[config.mk]
export PLATFORM = asap7
export DESIGN_NAME = fu_ls_queue
export DESIGN_NICKNAME = d
export VERILOG_FILES = /design/src/rtl/fu_ls_queue.sv
export SDC_FILE = /design/constraint.sdc
export NUM_CORES = 1
export LEC_CHECK = 0
export BUFFER_PORTS_ARGS = -buffer_cell BUFx2_ASAP7_75t_R
export CELL_PAD_IN_SITES_DETAIL_PLACEMENT = 1
export CELL_PAD_IN_SITES_GLOBAL_PLACEMENT = 1
export CORE_ASPECT_RATIO = 0.8
export CORE_MARGIN = 1
export CORE_UTILIZATION = 40
export CORNER = TC
export DETAILED_ROUTE_END_ITERATION = 8
export PLACE_DENSITY_LB_ADDON = 0.1
export SLEW_MARGIN = 20
export SYNTH_ARGS = -nofsm -noshare
export SYNTH_HDL_FRONTEND = slang
export SYNTH_SLANG_ARGS = --single-unit
[constraint.sdc]
# times in ps, capacitances in fF
create_clock -name clock -period 566 [get_ports clock]
set_clock_uncertainty 20 [all_clocks]
set_input_delay 141.5 -clock clock [delete_from_list [all_inputs] [get_ports clock]]
set_output_delay 141.5 -clock clock [all_outputs]
set_load 2 [all_outputs]
[src/rtl/fu_ls_queue.sv]
// Load/store address-generation queue: buffers dispatched memory ops, wakes operands
// from the CDB by tag, and issues rs1+imm in program order into a single output register.
module fu_ls_queue #(
  parameter int XLEN  = 32,
  parameter int DEPTH = 4,
  parameter int TAG_W = 5
) (
  input  logic                       clock,
  input  logic                       reset,
  input  logic                       squash,
  input  logic                       in_valid,
  output logic                       in_ready,
  input  logic                       in_rd_mem,
  input  logic                       in_wr_mem,
  input  logic [2:0]                 in_mem_size,
  input  logic [XLEN-1:0]            in_imm,
  input  logic [XLEN-1:0]            in_rs1_value,
  input  logic [XLEN-1:0]            in_rs2_value,
  input  logic                       in_rs1_valid,
  input  logic                       in_rs2_valid,
  input  logic [TAG_W-1:0]           in_rs1_tag,
  input  logic [TAG_W-1:0]           in_rs2_tag,
  input  logic [TAG_W-1:0]           in_dest_tag,
  input  logic                       cdb_valid,
  input  logic [TAG_W-1:0]           cdb_tag,
  input  logic [XLEN-1:0]            cdb_value,
  output logic                       out_valid,
  input  logic                       out_ready,
  output logic [XLEN-1:0]            out_addr,
  output logic [XLEN-1:0]            out_store_data,
  output logic                       out_rd_mem,
  output logic                       out_wr_mem,
  output logic [2:0]                 out_mem_size,
  output logic [TAG_W-1:0]           out_dest_tag,
  output logic                       out_misaligned,
  output logic [$clog2(DEPTH+1)-1:0] count
);
  localparam int PW = $clog2(DEPTH);
  localparam int CW = $clog2(DEPTH+1);

  // Both ports: a transfer happens at an edge where valid && ready; the sender holds
  // its payload stable while valid && !ready, and ready never depends on same-cycle valid.

  logic [DEPTH-1:0] e_valid, e_rd, e_wr, e_rs1_rdy, e_rs2_rdy;
  logic [2:0]       e_size    [DEPTH];
  logic [XLEN-1:0]  e_imm     [DEPTH];
  logic [XLEN-1:0]  e_rs1_val [DEPTH];
  logic [XLEN-1:0]  e_rs2_val [DEPTH];
  logic [TAG_W-1:0] e_rs1_tag [DEPTH];
  logic [TAG_W-1:0] e_rs2_tag [DEPTH];
  logic [TAG_W-1:0] e_dest    [DEPTH];

  logic [PW-1:0]   head, tail;
  logic            enq, deq, head_ready;
  logic            in_rs1_hit, in_rs2_hit;
  logic [XLEN-1:0] head_addr;
  logic            head_misaligned;

  assign in_ready   = (count != CW'(DEPTH));
  assign enq        = in_valid && in_ready;
  // Only a store that is not also a load waits on rs2.
  assign head_ready = e_valid[head] && e_rs1_rdy[head] &&
                      (e_rs2_rdy[head] || !(e_wr[head] && !e_rd[head]));
  assign deq        = head_ready && (!out_valid || out_ready);
  assign in_rs1_hit = cdb_valid && (cdb_tag == in_rs1_tag);
  assign in_rs2_hit = cdb_valid && (cdb_tag == in_rs2_tag);
  assign head_addr  = e_rs1_val[head] + e_imm[head];

  always_comb begin
    head_misaligned = 1'b0;
    case (e_size[head][1:0])
      2'b01:   head_misaligned = head_addr[0];
      2'b10:   head_misaligned = (head_addr[1:0] != 2'b00);
      default: head_misaligned = 1'b0;
    endcase
  end

  always_ff @(posedge clock) begin
    if (reset || squash) begin
      head    <= '0;
      tail    <= '0;
      count   <= '0;
      e_valid <= '0;
    end else begin
      for (int i = 0; i < DEPTH; i++) begin
        if (cdb_valid && e_valid[i] && !e_rs1_rdy[i] && (e_rs1_tag[i] == cdb_tag)) begin
          e_rs1_val[i] <= cdb_value;
          e_rs1_rdy[i] <= 1'b1;
        end
        if (cdb_valid && e_valid[i] && !e_rs2_rdy[i] && (e_rs2_tag[i] == cdb_tag)) begin
          e_rs2_val[i] <= cdb_value;
          e_rs2_rdy[i] <= 1'b1;
        end
      end
      // tail never aliases a live entry here: enq implies count < DEPTH.
      if (enq) begin
        e_valid[tail]   <= 1'b1;
        e_rd[tail]      <= in_rd_mem;
        e_wr[tail]      <= in_wr_mem;
        e_size[tail]    <= in_mem_size;
        e_imm[tail]     <= in_imm;
        e_dest[tail]    <= in_dest_tag;
        e_rs1_tag[tail] <= in_rs1_tag;
        e_rs2_tag[tail] <= in_rs2_tag;
        e_rs1_rdy[tail] <= in_rs1_valid || in_rs1_hit;
        e_rs2_rdy[tail] <= in_rs2_valid || in_rs2_hit;
        e_rs1_val[tail] <= in_rs1_valid ? in_rs1_value : cdb_value;
        e_rs2_val[tail] <= in_rs2_valid ? in_rs2_value : cdb_value;
        tail            <= tail + PW'(1);
      end
      if (deq) begin
        e_valid[head] <= 1'b0;
        head          <= head + PW'(1);
      end
      count <= count + CW'(enq) - CW'(deq);
    end
  end

  always_ff @(posedge clock) begin
    if (reset || squash || (!deq && out_valid && out_ready)) begin
      out_valid      <= 1'b0;
      out_addr       <= '0;
      out_store_data <= '0;
      out_rd_mem     <= 1'b0;
      out_wr_mem     <= 1'b0;
      out_mem_size   <= '0;
      out_dest_tag   <= '0;
      out_misaligned <= 1'b0;
    end else if (deq) begin
      out_valid      <= 1'b1;
      out_addr       <= head_addr;
      out_store_data <= e_rs2_val[head];
      out_rd_mem     <= e_rd[head];
      out_wr_mem     <= e_wr[head];
      out_mem_size   <= e_size[head];
      out_dest_tag   <= e_dest[head];
      out_misaligned <= head_misaligned;
    end
  end
endmodule

### Yosys cells after proc, flatten, opt, wreduce, memory -nomap -nowiden

Memories as Yosys holds them, arrays and structs flattened. A register that Yosys moved wholly into a read port is not among the register bits.
Index checks and enable logic that the tools add are counted.

| word-level totals | value |
|---|---|
| register bits | 66 |
| memory bits (writable) | 456 |
| bits of input ports | 161 |
| memories | 7 |

| cells by class | value |
|---|---|
| add/sub/neg operators | 5 |
| order comparisons | 4 |
| eq/ne operators | 13 |
| muxes and demuxes | 75 |
| bitwise operators | 4 |
| reduce and logical (&&, ||, !) cells | 51 |

Memories:

| name | depth | width | rd ports | clocked after Yosys merged registers in | wr ports | RTL line | source |
|---|---|---|---|---|---|---|---|
| e_imm | 4 | 32 | 1 | 1 | 1 | 46 | `logic [XLEN-1:0] e_imm [DEPTH];` |
| e_rs1_val | 4 | 32 | 1 | 1 | 5 | 47 | `logic [XLEN-1:0] e_rs1_val [DEPTH];` |
| e_rs2_val | 4 | 32 | 1 | 1 | 5 | 48 | `logic [XLEN-1:0] e_rs2_val [DEPTH];` |
| e_dest | 4 | 5 | 1 | 1 | 1 | 51 | `logic [TAG_W-1:0] e_dest [DEPTH];` |
| e_rs1_tag | 4 | 5 | 4 | 0 | 1 | 49 | `logic [TAG_W-1:0] e_rs1_tag [DEPTH];` |
| e_rs2_tag | 4 | 5 | 4 | 0 | 1 | 50 | `logic [TAG_W-1:0] e_rs2_tag [DEPTH];` |
| +1 memories | -- | -- | -- | -- | -- | -- |  |

Operators by type and width:

| kind | count |
|---|---|
| 32-bit 2-to-1 mux | 2 |
| 5-bit equality test | 10 |
| 1-bit 2-to-1 mux | 50 |
| 32-bit adder | 1 |
| 1-bit logical AND | 31 |
| 4-bit 2-to-1 mux | 5 |
| 4-bit bitwise mux | 4 |
| 1-bit logical NOT | 12 |
| 2-bit 2-to-1 mux | 6 |
| 1-bit binary-select mux with 2-bit select | 5 |
| 1-bit logical OR | 6 |
| 2-bit by 3-bit less-than comparator with 1-bit output (second input constant) | 2 |
| 2-bit by 1-bit adder with 2-bit output (second input constant) | 2 |
| 4-bit bitwise AND | 1 |
| 1-bit demux with 2-bit select | 2 |
| 2-bit by 1-bit >= comparator with 1-bit output (second input constant) | 2 |
| 4-bit inverter | 1 |
| 4-bit bitwise OR | 1 |
| 3-bit by 1-bit adder with 3-bit output | 1 |
| 3-bit inequality test (second input constant) | 1 |
| 3-bit by 1-bit subtractor with 3-bit output | 1 |
| 2-bit by 1-bit equality test with 1-bit output (second input constant) | 1 |
| 2-bit equality test (second input constant) | 1 |
| 1-bit one-hot mux with 2 select lines | 1 |
| other kinds (3) | 3 |

### Depth between registers and ports, before layout

Gate-level depths: netlist of the first run.

| logic depth | value |
|---|---|
| depth in word-level cells | 12 |
| mapped depth | 15 |
| mapped depth without buffers | 12 |

### Worst setup path after synthesis of the first run

Ideal clock, no wire load.

| timing path | value |
|---|---|
| path kind | in2reg |
| start point | input out_ready |
| end point | register count[2] |
| arrival | 449.0 ps |
| data required time | 528.7 ps |
| setup slack | 79.7 ps |
| stages on the path | 12 |
| path buffers | 3 |
| cells stage by stage | NOR2x1 > AOI211x1 > NOR2x1 > OR2x2 > BUFx2 > BUFx2 > BUFx2 > NOR2x1 > FAx1 > XNOR2x2 > XNOR2x2 > AND2x2 |

| between the ends | value |
|---|---|
| cells in the longest elaborated chain, start to end | 3 |

Ends and longest elaborated chain:

| item | RTL line | source |
|---|---|---|
| start: declaration | 28 | `input logic out_ready,` |
| 1-bit logical OR | 64 | `assign deq = head_ready && (!out_valid \|\| out_ready);` |
| 1-bit logical AND | 64 |  |
| 3-bit by 1-bit subtractor with 3-bit output | 115 | `count <= count + CW'(enq) - CW'(deq);` |
| end signal: assignment | 115 |  |
| end: declaration | 36 | `output logic [$clog2(DEPTH+1)-1:0] count` |

Every way passes these cells.
A chain may end at the register's enable or synchronous reset.

==> out/results.ini, run 1 <==
[floorplan]
number_of_top_level_pins=241
die-height_um=30.4
die_width_um=37.5
fp.coreArea_sq_um=996
placement_rows=104
area_of_the_die_sq_um=1140
initial_core_util_pct=40.5

[sta]
slew_viol_final=0
tightest_slew_ps=214
finalWorstSetupSlack_ps=16.5
finalSetupViolations=0
max_clock_freq_ghz=1.82
finalSetupTns_ps=0
hold_viol_final=0
min_period_over_period_pct=97.1
finalWorstPathRequiredPeriod_ps=549
slew_headroom_pct=33.2
rsz0062_at_grt=no

[setup_path]
crit_chain=BUFx6f > OA211x2 > OR2x2 > XOR2x2 > AND4x1 > AND3x1 > AND3x1 > AOI221x1 > XNOR2x2 > OA211x2
critPathCaptureType=register
cp_max_fo=44
worstSetupPathType=register to register
worstPathRequired_ps=634
cp-start-kind=register
worst-endpoint-arrival_ps=617
worst_path_max_stage_delay_ps=86
cpMaxStageDelayCell=DFFHQNx3_ASAP7_75t_R

[clocking]
clock-root-buffer=BUFx8_ASAP7_75t_R
clock_tree.htree_level_count=1
cts_post_setup_buffers_inserted=0
ctsHoldBuffers=0
cts-resized-gates=0
worst_skew_pair.late_latency_ps=113
tritoncts=done
clockBufferDepth=3
path_clk_slew_ps=18
tritoncts_num_sinks=561
cts-buffers-inserted=31

[detailed_routing]
vias=30063
ant_nets=0
wl_m2_mm=4.83
detail_route.first_pass.iterations=5
detailedRoute.firstIterationViolations=960
routed_wl_mm=11.8
wl_m4_mm=1.19
average_wire_per_cell_in_the_routed_design_um=3.47
m3_wirelength_mm=5.36
drt-vias-per-instance=8.87
route.detailed.drc=0

[placed_design]
portBuffers=240
dp.final_hpwl_mm=8.10
placed_cells=3332
gpl.final_weighted_congestion=0.581
dp_worst_setup_slack_ps=40.7

[min_path]
timing.hold.worst.class=register to register

[finish]
drive_gt1_share_pct=41.0
syn2layout_area_growth_pct=7.51
antenna-diode-count=0
layoutNonFillerInstCount=3391
nNetsFinal=3268

[global_route]
wire_length_of_the_first_global_routing_pass_mm=16.9
global_route.usage.total_pct=11.9
grt_start_max_net_pins=121
grt_pass1_vias=27446
grt_remaining_overflow=0

[run]
timing.max_cap.violations=0

[synth]
yosysMostFrequentCell=DFFHQNx1_ASAP7_75t_R
ys.warnings.count=1
synth.ff_latch_count=561
synth.cell_area_sq_um=404
synth-async-reset-ratio_pct=0
postSynth.topFlopCell=DFFHQNx1_ASAP7_75t_R
syn_inst=2977
yosys-top-cells-count=561 x DFFHQNx1_ASAP7_75t_R, 420 x INVx1_ASAP7_75t_R, 278 x AO21x1_ASAP7_75t_R
synth_top_cell_area_share_pct=40.5
yosysUniqueCellTypes=39
dominant_cell_type_by_area_after_synthesis=DFFHQNx1_ASAP7_75t_R
netlist_top_cells_area=DFFHQNx1_ASAP7_75t_R 41%, AO222x2_ASAP7_75t_R 11%, OA211x2_ASAP7_75t_R 7.4%, AO21x1_ASAP7_75t_R 6.0%, NAND2x1_ASAP7_75t_R 4.7%
average_footprint_of_a_synthesized_cell_sq_um=0.136
syn_nets=3140
seq_area_frac_synth_pct=40.5

[power_and_ir_drop]
power.ir.vdd_worst_uv=3590
powerDensity_nw_per_um2=7900
cellLeakagePower_nw=400

[run_status]
status=finished, final reports clean

report_power, final:
part | switching [mW] | total, mW | internal (mW)
clock | 0.423 | 0.877 | 0.454
combinational | 0.446 | 0.993 | 0.547
sequential | 0.110 | 1.56 | 1.45
total | 0.979 | 3.43 | 2.45
layout by cell type (no fill, tap or decap), types with 4 or more instances in the layout:
cell                  netlist  layout
AO211x2_ASAP7_75t_R        22      22
BUFx6f_ASAP7_75t_R          6      27
AO221x1_ASAP7_75t_R        10      10
OA21x2_ASAP7_75t_R         13      13
XOR2x2_ASAP7_75t_R         72      72
AND2x2_ASAP7_75t_R        128     128
BUFx3_ASAP7_75t_R          12      49
OR4x1_ASAP7_75t_R           9       9
OAI21x1_ASAP7_75t_R        13      13
BUFx4f_ASAP7_75t_R          0       9
INVx1_ASAP7_75t_R         420     419
OA22x2_ASAP7_75t_R         19      19
BUFx2_ASAP7_75t_R         207     249
AO222x2_ASAP7_75t_R       256     256
MAJx2_ASAP7_75t_R          27      27
OA211x2_ASAP7_75t_R       255     255
INVx3_ASAP7_75t_R           2       4
NOR2x1_ASAP7_75t_R        179     179
XNOR2x2_ASAP7_75t_R        34      34
BUFx10_ASAP7_75t_R          0       7
DFFHQNx1_ASAP7_75t_R      561     558
AOI211x1_ASAP7_75t_R       16      16
NAND2x1_ASAP7_75t_R       216     216
AND4x1_ASAP7_75t_R         27      27
AO21x1_ASAP7_75t_R        278     278
AND3x1_ASAP7_75t_R         40      40
OR2x2_ASAP7_75t_R          57      57
BUFx16f_ASAP7_75t_R         0      28
OR3x1_ASAP7_75t_R          52      52
AOI22x1_ASAP7_75t_R        13      13
AO31x2_ASAP7_75t_R         10      10
flip-flops by register name (all words and copies together) (netlist names), 5 cells and up, named ones only:
name,cells
e_dest,20
e_rs1_val,128
out_store_data,32
e_rs2_tag,20
e_imm,128
out_addr,32
out_dest_tag,5
e_rs2_val,128
e_size,12
e_rs1_tag,20
worst max-delay path, delay by kind of cell, from the launching register on:
family                 cells  cell delay, ps
buffers and inverters      1              33
AO/OA/AOI/OAI              3             118
XOR/XNOR                   2              83
AND/OR/NAND/NOR            4             147
flip-flops                 1              86
worst paths after layout:
check | startpoint | depth (start not counted) | slack [ps] | end
worst min-delay path | e_rs2_rdy[2] | 1 | 36 | e_rs2_rdy[2]
worst min register to register | e_rs2_rdy[2] | 1 | 36 | e_rs2_rdy[2]
worst max-delay path | register | 10 | 17 | out_addr[25]
worst max register to register | register | 10 | 17 | out_addr[25]
cells by family (layout without fill, tap and decap cells):
group	after synthesis	after routing	synth area share, %
AO/OA/AOI/OAI	923	923	29.9
AND/OR/NAND/NOR	711	711	15.6
buffers and inverters	647	800	8.80
flip-flops	561	561	40.5
XOR/XNOR	106	106	4.21
adder cells (fa/ha/maj)	29	29	0.979
layout make-up:
cell class,count,area (sq um)
fillers,5963,562
well taps,261,7.61
multi-input cells,1769,204
inverters,422,18.5
clock inverters,4,0.408
clock buffers,54,12.5
flip-flops and latches,561,164
repair buffers,320,26.8
per-stage QoR:
step / hold slack, ps / area (sq um) / utilization, % / power (mW)
2_1_floorplan: 32.4 / 404 / - / 2.42
3_3_place_gp: 35.3 / 421 / 42.2 / 2.58
3_5_place_dp: 36.0 / 421 / 42.2 / 2.59
4_1_cts: 29.8 / 433 / 43.5 / 3.44
5_1_grt: 28.5 / 434 / 43.6 / 3.52
6_report: 36.2 / 434 / 43.6 / 3.43
routing by layer:
metal	global-route usage, %	share of wire (%)
M2	30.1	41
M3	23.2	46
M4	2.48	10
M5	2.38	3.3
M6	0	0
M7	0	0
(Power assumes the default switching activity.)
==> run 2, diff against run 1 <==
Settings changed: BUFFER_PORTS_ARGS -buffer_cell BUFx2_ASAP7_75t_R to -buffer_cell BUFx4_ASAP7_75t_R.
==> run 2 against run 1 <==
Compared with the run above: fmax rose by 3.7%; die area is the same; sequential power hardly changed; largest power group unchanged; cell area increased by 1.4%; critical endpoint is now out_addr[23]; via count is 0.79% lower; global-route usage is essentially flat; worst setup slack improved by 20 ps.
==> out/results.ini, run 2 (synthesis gave the netlist of run 1 again) <==
[finish]
final_core_util_pct=44.2
final_cell_mix=558 x DFFHQNx1_ASAP7_75t_R, 419 x INVx1_ASAP7_75t_R, 278 x AO21x1_ASAP7_75t_R
layoutNonFillerInstCount=3382
drive_gt1_share_pct=40.8
nNetsFinal=3261
layout.area.seq_sq_um=164
antenna-diode-count=0
final_area_sq_um=440
mostFrequentLayoutCell=DFFHQNx1_ASAP7_75t_R
syn2layout_area_growth_pct=9.00
fillcell_total=5926
footprint_of_the_multi_input_gates_sq_um=204
largest_registers=e_imm: 128 flops, e_rs1_val: 128 flops, e_rs2_val: 128 flops

[clocking]
cts-resized-gates=0
path_clk_slew_ps=18
cts_post_setup_buffers_inserted=0
clockBufferDepth=3
worst_skew_pair.late_latency_ps=108
tritoncts=done
clock-root-buffer=BUFx8_ASAP7_75t_R
cts-buffers-inserted=31
clock_tree.htree_level_count=1
ctsHoldBuffers=0
tritoncts_num_sinks=561

[setup_path]
cp-start-kind=register
cp_max_fo=32
cpMaxStageDelayCell=DFFHQNx3_ASAP7_75t_R
worst-endpoint-arrival_ps=594
worst-path-buf-inv=2
crit_chain=BUFx10 > BUFx6f > AND2x2 > AO211x2 > OA211x2 > OA22x2 > AND2x2 > AO221x1 > AO21x1 > AO21x1 > XOR2x2 > OA211x2
worstSetupPathType=register to register
critPathTopFamily=compound AO/OA/AOI/OAI gates
critPathCaptureType=register
worst_path_max_stage_delay_ps=79
worstPathRequired_ps=631

[sta]
finalSetupViolations=0
hold_viol_final=0
rsz0062_at_grt=no
min_period_over_period_pct=93.6
slew_headroom_pct=18.3
max_clock_freq_ghz=1.89
finalWorstPathRequiredPeriod_ps=530
finalSetupTns_ps=0
slew_viol_final=0
tightest_slew_ps=262

[placed_design]
dpl_cell_area_sq_um=427
dp.final_hpwl_mm=8.08
gpl.final_weighted_congestion=0.583
portBuffers=240
placed_cells=3326

[detailed_routing]
vias=29827
detail_route.first_pass.iterations=5
drt-vias-per-instance=8.82
route.detailed.drc=0
routed_wl_mm=11.8
detailedRoute.firstIterationViolations=962
ant_nets=0
average_wire_per_cell_in_the_routed_design_um=3.48

[floorplan]
number_of_top_level_pins=241
die-height_um=30.4
initial_core_util_pct=40.5
fp.coreArea_sq_um=996
area_of_the_die_sq_um=1140
placement_rows=104
die_width_um=37.5

[power_and_ir_drop]
powerDensity_nw_per_um2=7810
power.total_mw=3.44
power.ir.vdd_worst_uv=3400
cellLeakagePower_nw=413

[global_route]
grt_remaining_overflow=0
use_m3_pct=23.3
m2_layer_usage_reported_by_global_route_pct=29.8
grt_busiest_layer=M2
wire_length_of_the_first_global_routing_pass_mm=16.8
m4_usage_pct=2.77
grt_pass1_vias=27472
grt_start_max_net_pins=88
global_route.usage.total_pct=11.9

[run]
timing.max_cap.violations=0

[min_path]
timing.hold.worst.class=register to register

[run_status]
status=finished, final reports clean

run 2: cell types whose count changed in the layout (fill, tap and decap cells not counted), sizes merged:
cell and delta:
INV +1, BUF -10
run 2: where the power goes:
group	leakage, nW	switching (mW)	internal (mW)	total, mW
Clock	19.4	0.422	0.454	0.876
Sequential	126	0.111	1.45	1.56
Combinational	268	0.441	0.562	1.00
Total	413	0.974	2.46	3.44
run 2: path summary, 6_finish.rpt:
kind	cells after the start	to	slack, ps	start
setup / recovery	12	out_addr[23]	36	register
hold / removal	1	e_rs1_rdy[0]	37	e_rs1_rdy[0]
setup reg to reg	12	out_addr[23]	36	register
hold reg to reg	1	e_rs1_rdy[0]	37	e_rs1_rdy[0]
run 2: cell type report:
class | count | share of cell area, %
flip-flops and latches | 561 | 37.2
repair buffers | 313 | 7.47
multi-input cells | 1769 | 46.5
inverters | 422 | 4.21
clock buffers | 51 | 2.80
clock inverters | 5 | 0.106
well taps | 261 | 1.73
run 2: through the flow:
| step | setup WS [ps] | hold slack (ps) |
|---|---|---|
| floorplan | 79.7 | 32.4 |
| global placement | 53.7 | 37.3 |
| detailed placement | 45.0 | 36.8 |
| CTS | 43.1 | 34.2 |
| global route | 17.1 | 34.2 |
| finish | 36.3 | 36.5 |
run 2: per-layer routing:
| metal | wire (um) | vias up |
|---|---|---|
| M5 | 358 | 0 |
| M2 | 4830 | 16965 |
| M1 | - | 10801 |
| M3 | 5410 | 1817 |
| M6 | 0 | 0 |
| M7 | 0 | - |
| M4 | 1150 | 244 |
==> run 3, diff against run 2 <==
Settings changed: CORE_UTILIZATION 40 to 49, GPL_TIMING_DRIVEN from default to 0.
==> run 3 against run 2 <==
Compared with the run above: count of clock-buffer cells in the layout down 5; highest routed layer is now M6; fmax down 1.1%; die area down 17%; sequential power about the same; largest cell class unchanged; sequential share of layout area down 0.64 points; critical path depth up 1; via count up 9.0%; clock power down 1%.
==> out/results.ini, run 3 (synthesis gave the netlist of run 1 again) <==
[finish]
antenna-diode-count=0
largest_registers=e_imm: 128 flops, e_rs1_val: 128 flops, e_rs2_val: 128 flops
syn2layout_area_growth_pct=10.9
nNetsFinal=3411
drive_gt1_share_pct=43.4
final_cell_mix=561 x DFFHQNx1_ASAP7_75t_R, 419 x INVx1_ASAP7_75t_R, 278 x AO21x1_ASAP7_75t_R
mostFrequentLayoutCell=DFFHQNx1_ASAP7_75t_R
final_area_sq_um=447

[placed_design]
gpl.final_weighted_congestion=0.632
dpl_cell_area_sq_um=435
portBuffers=239
dp.final_hpwl_mm=9.71

[clocking]
clockBufferDepth=3
path_clk_slew_ps=19
ctsHoldBuffers=0
clock_tree.htree_level_count=1
worst_skew_pair.late_latency_ps=109
clock-root-buffer=BUFx8_ASAP7_75t_R
tritoncts_num_sinks=561
cts_post_setup_buffers_inserted=0
cts-buffers-inserted=31
tritoncts=done

[run]
timing.max_cap.violations=0

[floorplan]
area_of_the_die_sq_um=943
initial_core_util_pct=49.7
number_of_top_level_pins=241
fp.coreArea_sq_um=813
die_width_um=34.1
die-height_um=27.7
placement_rows=94

[power_and_ir_drop]
cellLeakagePower_nw=423
powerDensity_nw_per_um2=7690
power.ir.vdd_worst_uv=3420

[min_path]
holdPathStages=1
min_to=e_rs1_rdy[0]
timing.hold.worst.class=register to register
hold_path_startpoint=e_rs1_rdy[0]

[detailed_routing]
detail_route.first_pass.iterations=6
route.detailed.drc=0
ant_nets=0
routed_wl_mm=13.0
average_wire_per_cell_in_the_routed_design_um=3.70
vias=32505
detailedRoute.firstIterationViolations=964
drt-vias-per-instance=9.27

[run_status]
status=finished, final reports clean

[sta]
tightest_slew_ps=158
finalSetupViolations=0
hold_viol_final=0
slew_viol_final=0
max_clock_freq_ghz=1.87
slew_headroom_pct=50.7
rsz0062_at_grt=no
finalWorstPathRequiredPeriod_ps=536
min_period_over_period_pct=94.6
finalSetupTns_ps=0

[global_route]
grt_remaining_overflow=0
global_route.usage.total_pct=15.9
grt_start_max_net_pins=24
grt_pass1_vias=28938
wire_length_of_the_first_global_routing_pass_mm=18.2

[setup_path]
worstSetupPathType=register to register
r2r_end=out_addr[31]
worstPathRequired_ps=637
worst_setup_slack_for_register_to_register_paths_ps=30
cp-start-kind=register
critPathCaptureType=register
cp_max_fo=10
ff2ff_path_depth=13
worst-endpoint-arrival_ps=607

[run 3: per-layer routing]
metal | track usage (%) | vias up | routed length, um
M2 | 39.5 | 18249 | 4870
M3 | 30.8 | 2856 | 5900
M6 | 0 | 0 | 1
M7 | 0 | - | 0
M5 | 2.54 | 6 | 358
M4 | 4.68 | 293 | 1840
M1 | - | 11101 | -
[run 3: layout make-up]
type                            count  area (sq um)
Clock buffer                       46          11.8
Clock inverter                     10         0.860
Multi-Input combinational cell   1769           204
Tap cell                          236          6.88
Inverter                          422          18.5
Fill cell                        5470           365
Sequential cell                   561           164
Timing Repair Buffer              239          24.4
Buffer                            224          17.0
[run 3: worst max-delay path by stage]
| stage | from | to | slack (ps) | depth (start not counted) |
|---|---|---|---|---|
| floorplan | out_ready | count[2] | 80 | 12 |
| global placement | out_ready | count[2] | -16 | 13 |
| detailed placement | out_ready | count[2] | -22 | 13 |
| CTS | head[0] | count[2] | 6 | 14 |
| global route | register | out_addr[31] | 18 | 13 |
| finish | register | out_addr[31] | 30 | 13 |
[run 3: power by group]
group          internal, mW  leakage [nW]  switching, mW
Sequential             1.45           125          0.111
Combinational         0.564           279          0.452
Clock                 0.440          19.1          0.427
[run 3: worst max-delay path, stage by stage (launching register included)]
cell                  delay (ps)
DFFHQNx1_ASAP7_75t_R          56
BUFx6f_ASAP7_75t_R            27
INVx3_ASAP7_75t_R             15
BUFx2_ASAP7_75t_R             42
BUFx2_ASAP7_75t_R             54
AOI211x1_ASAP7_75t_R          26
OA211x2_ASAP7_75t_R           44
OA22x2_ASAP7_75t_R            34
AO211x2_ASAP7_75t_R           27
AO221x1_ASAP7_75t_R           40
AO21x1_ASAP7_75t_R            37
AO21x1_ASAP7_75t_R            31
XOR2x2_ASAP7_75t_R            35
OA211x2_ASAP7_75t_R           25
[run 3: through the flow]
step / hold slack [ps] / power (mW) / worst slack, ps / utilization, % / instances
floorplan: 32.4 / 2.42 / 79.7 / - / 2977
global placement: 39.1 / 2.58 / -16.5 / 53.5 / 3452
detailed placement: 38.3 / 2.60 / -22.3 / 53.5 / 3452
CTS: 37.6 / 3.43 / 5.67 / 55.1 / 3508
global route: 37.0 / 3.51 / 18.3 / 55.1 / 3507
finish: 38.8 / 3.44 / 30.3 / 55.1 / 3507
[run 3: timing repair]
action	in CTS	in global routing
gates resized for setup	1	1
endpoints found under the hold margin	0	0
endpoints found under the setup margin	1	1
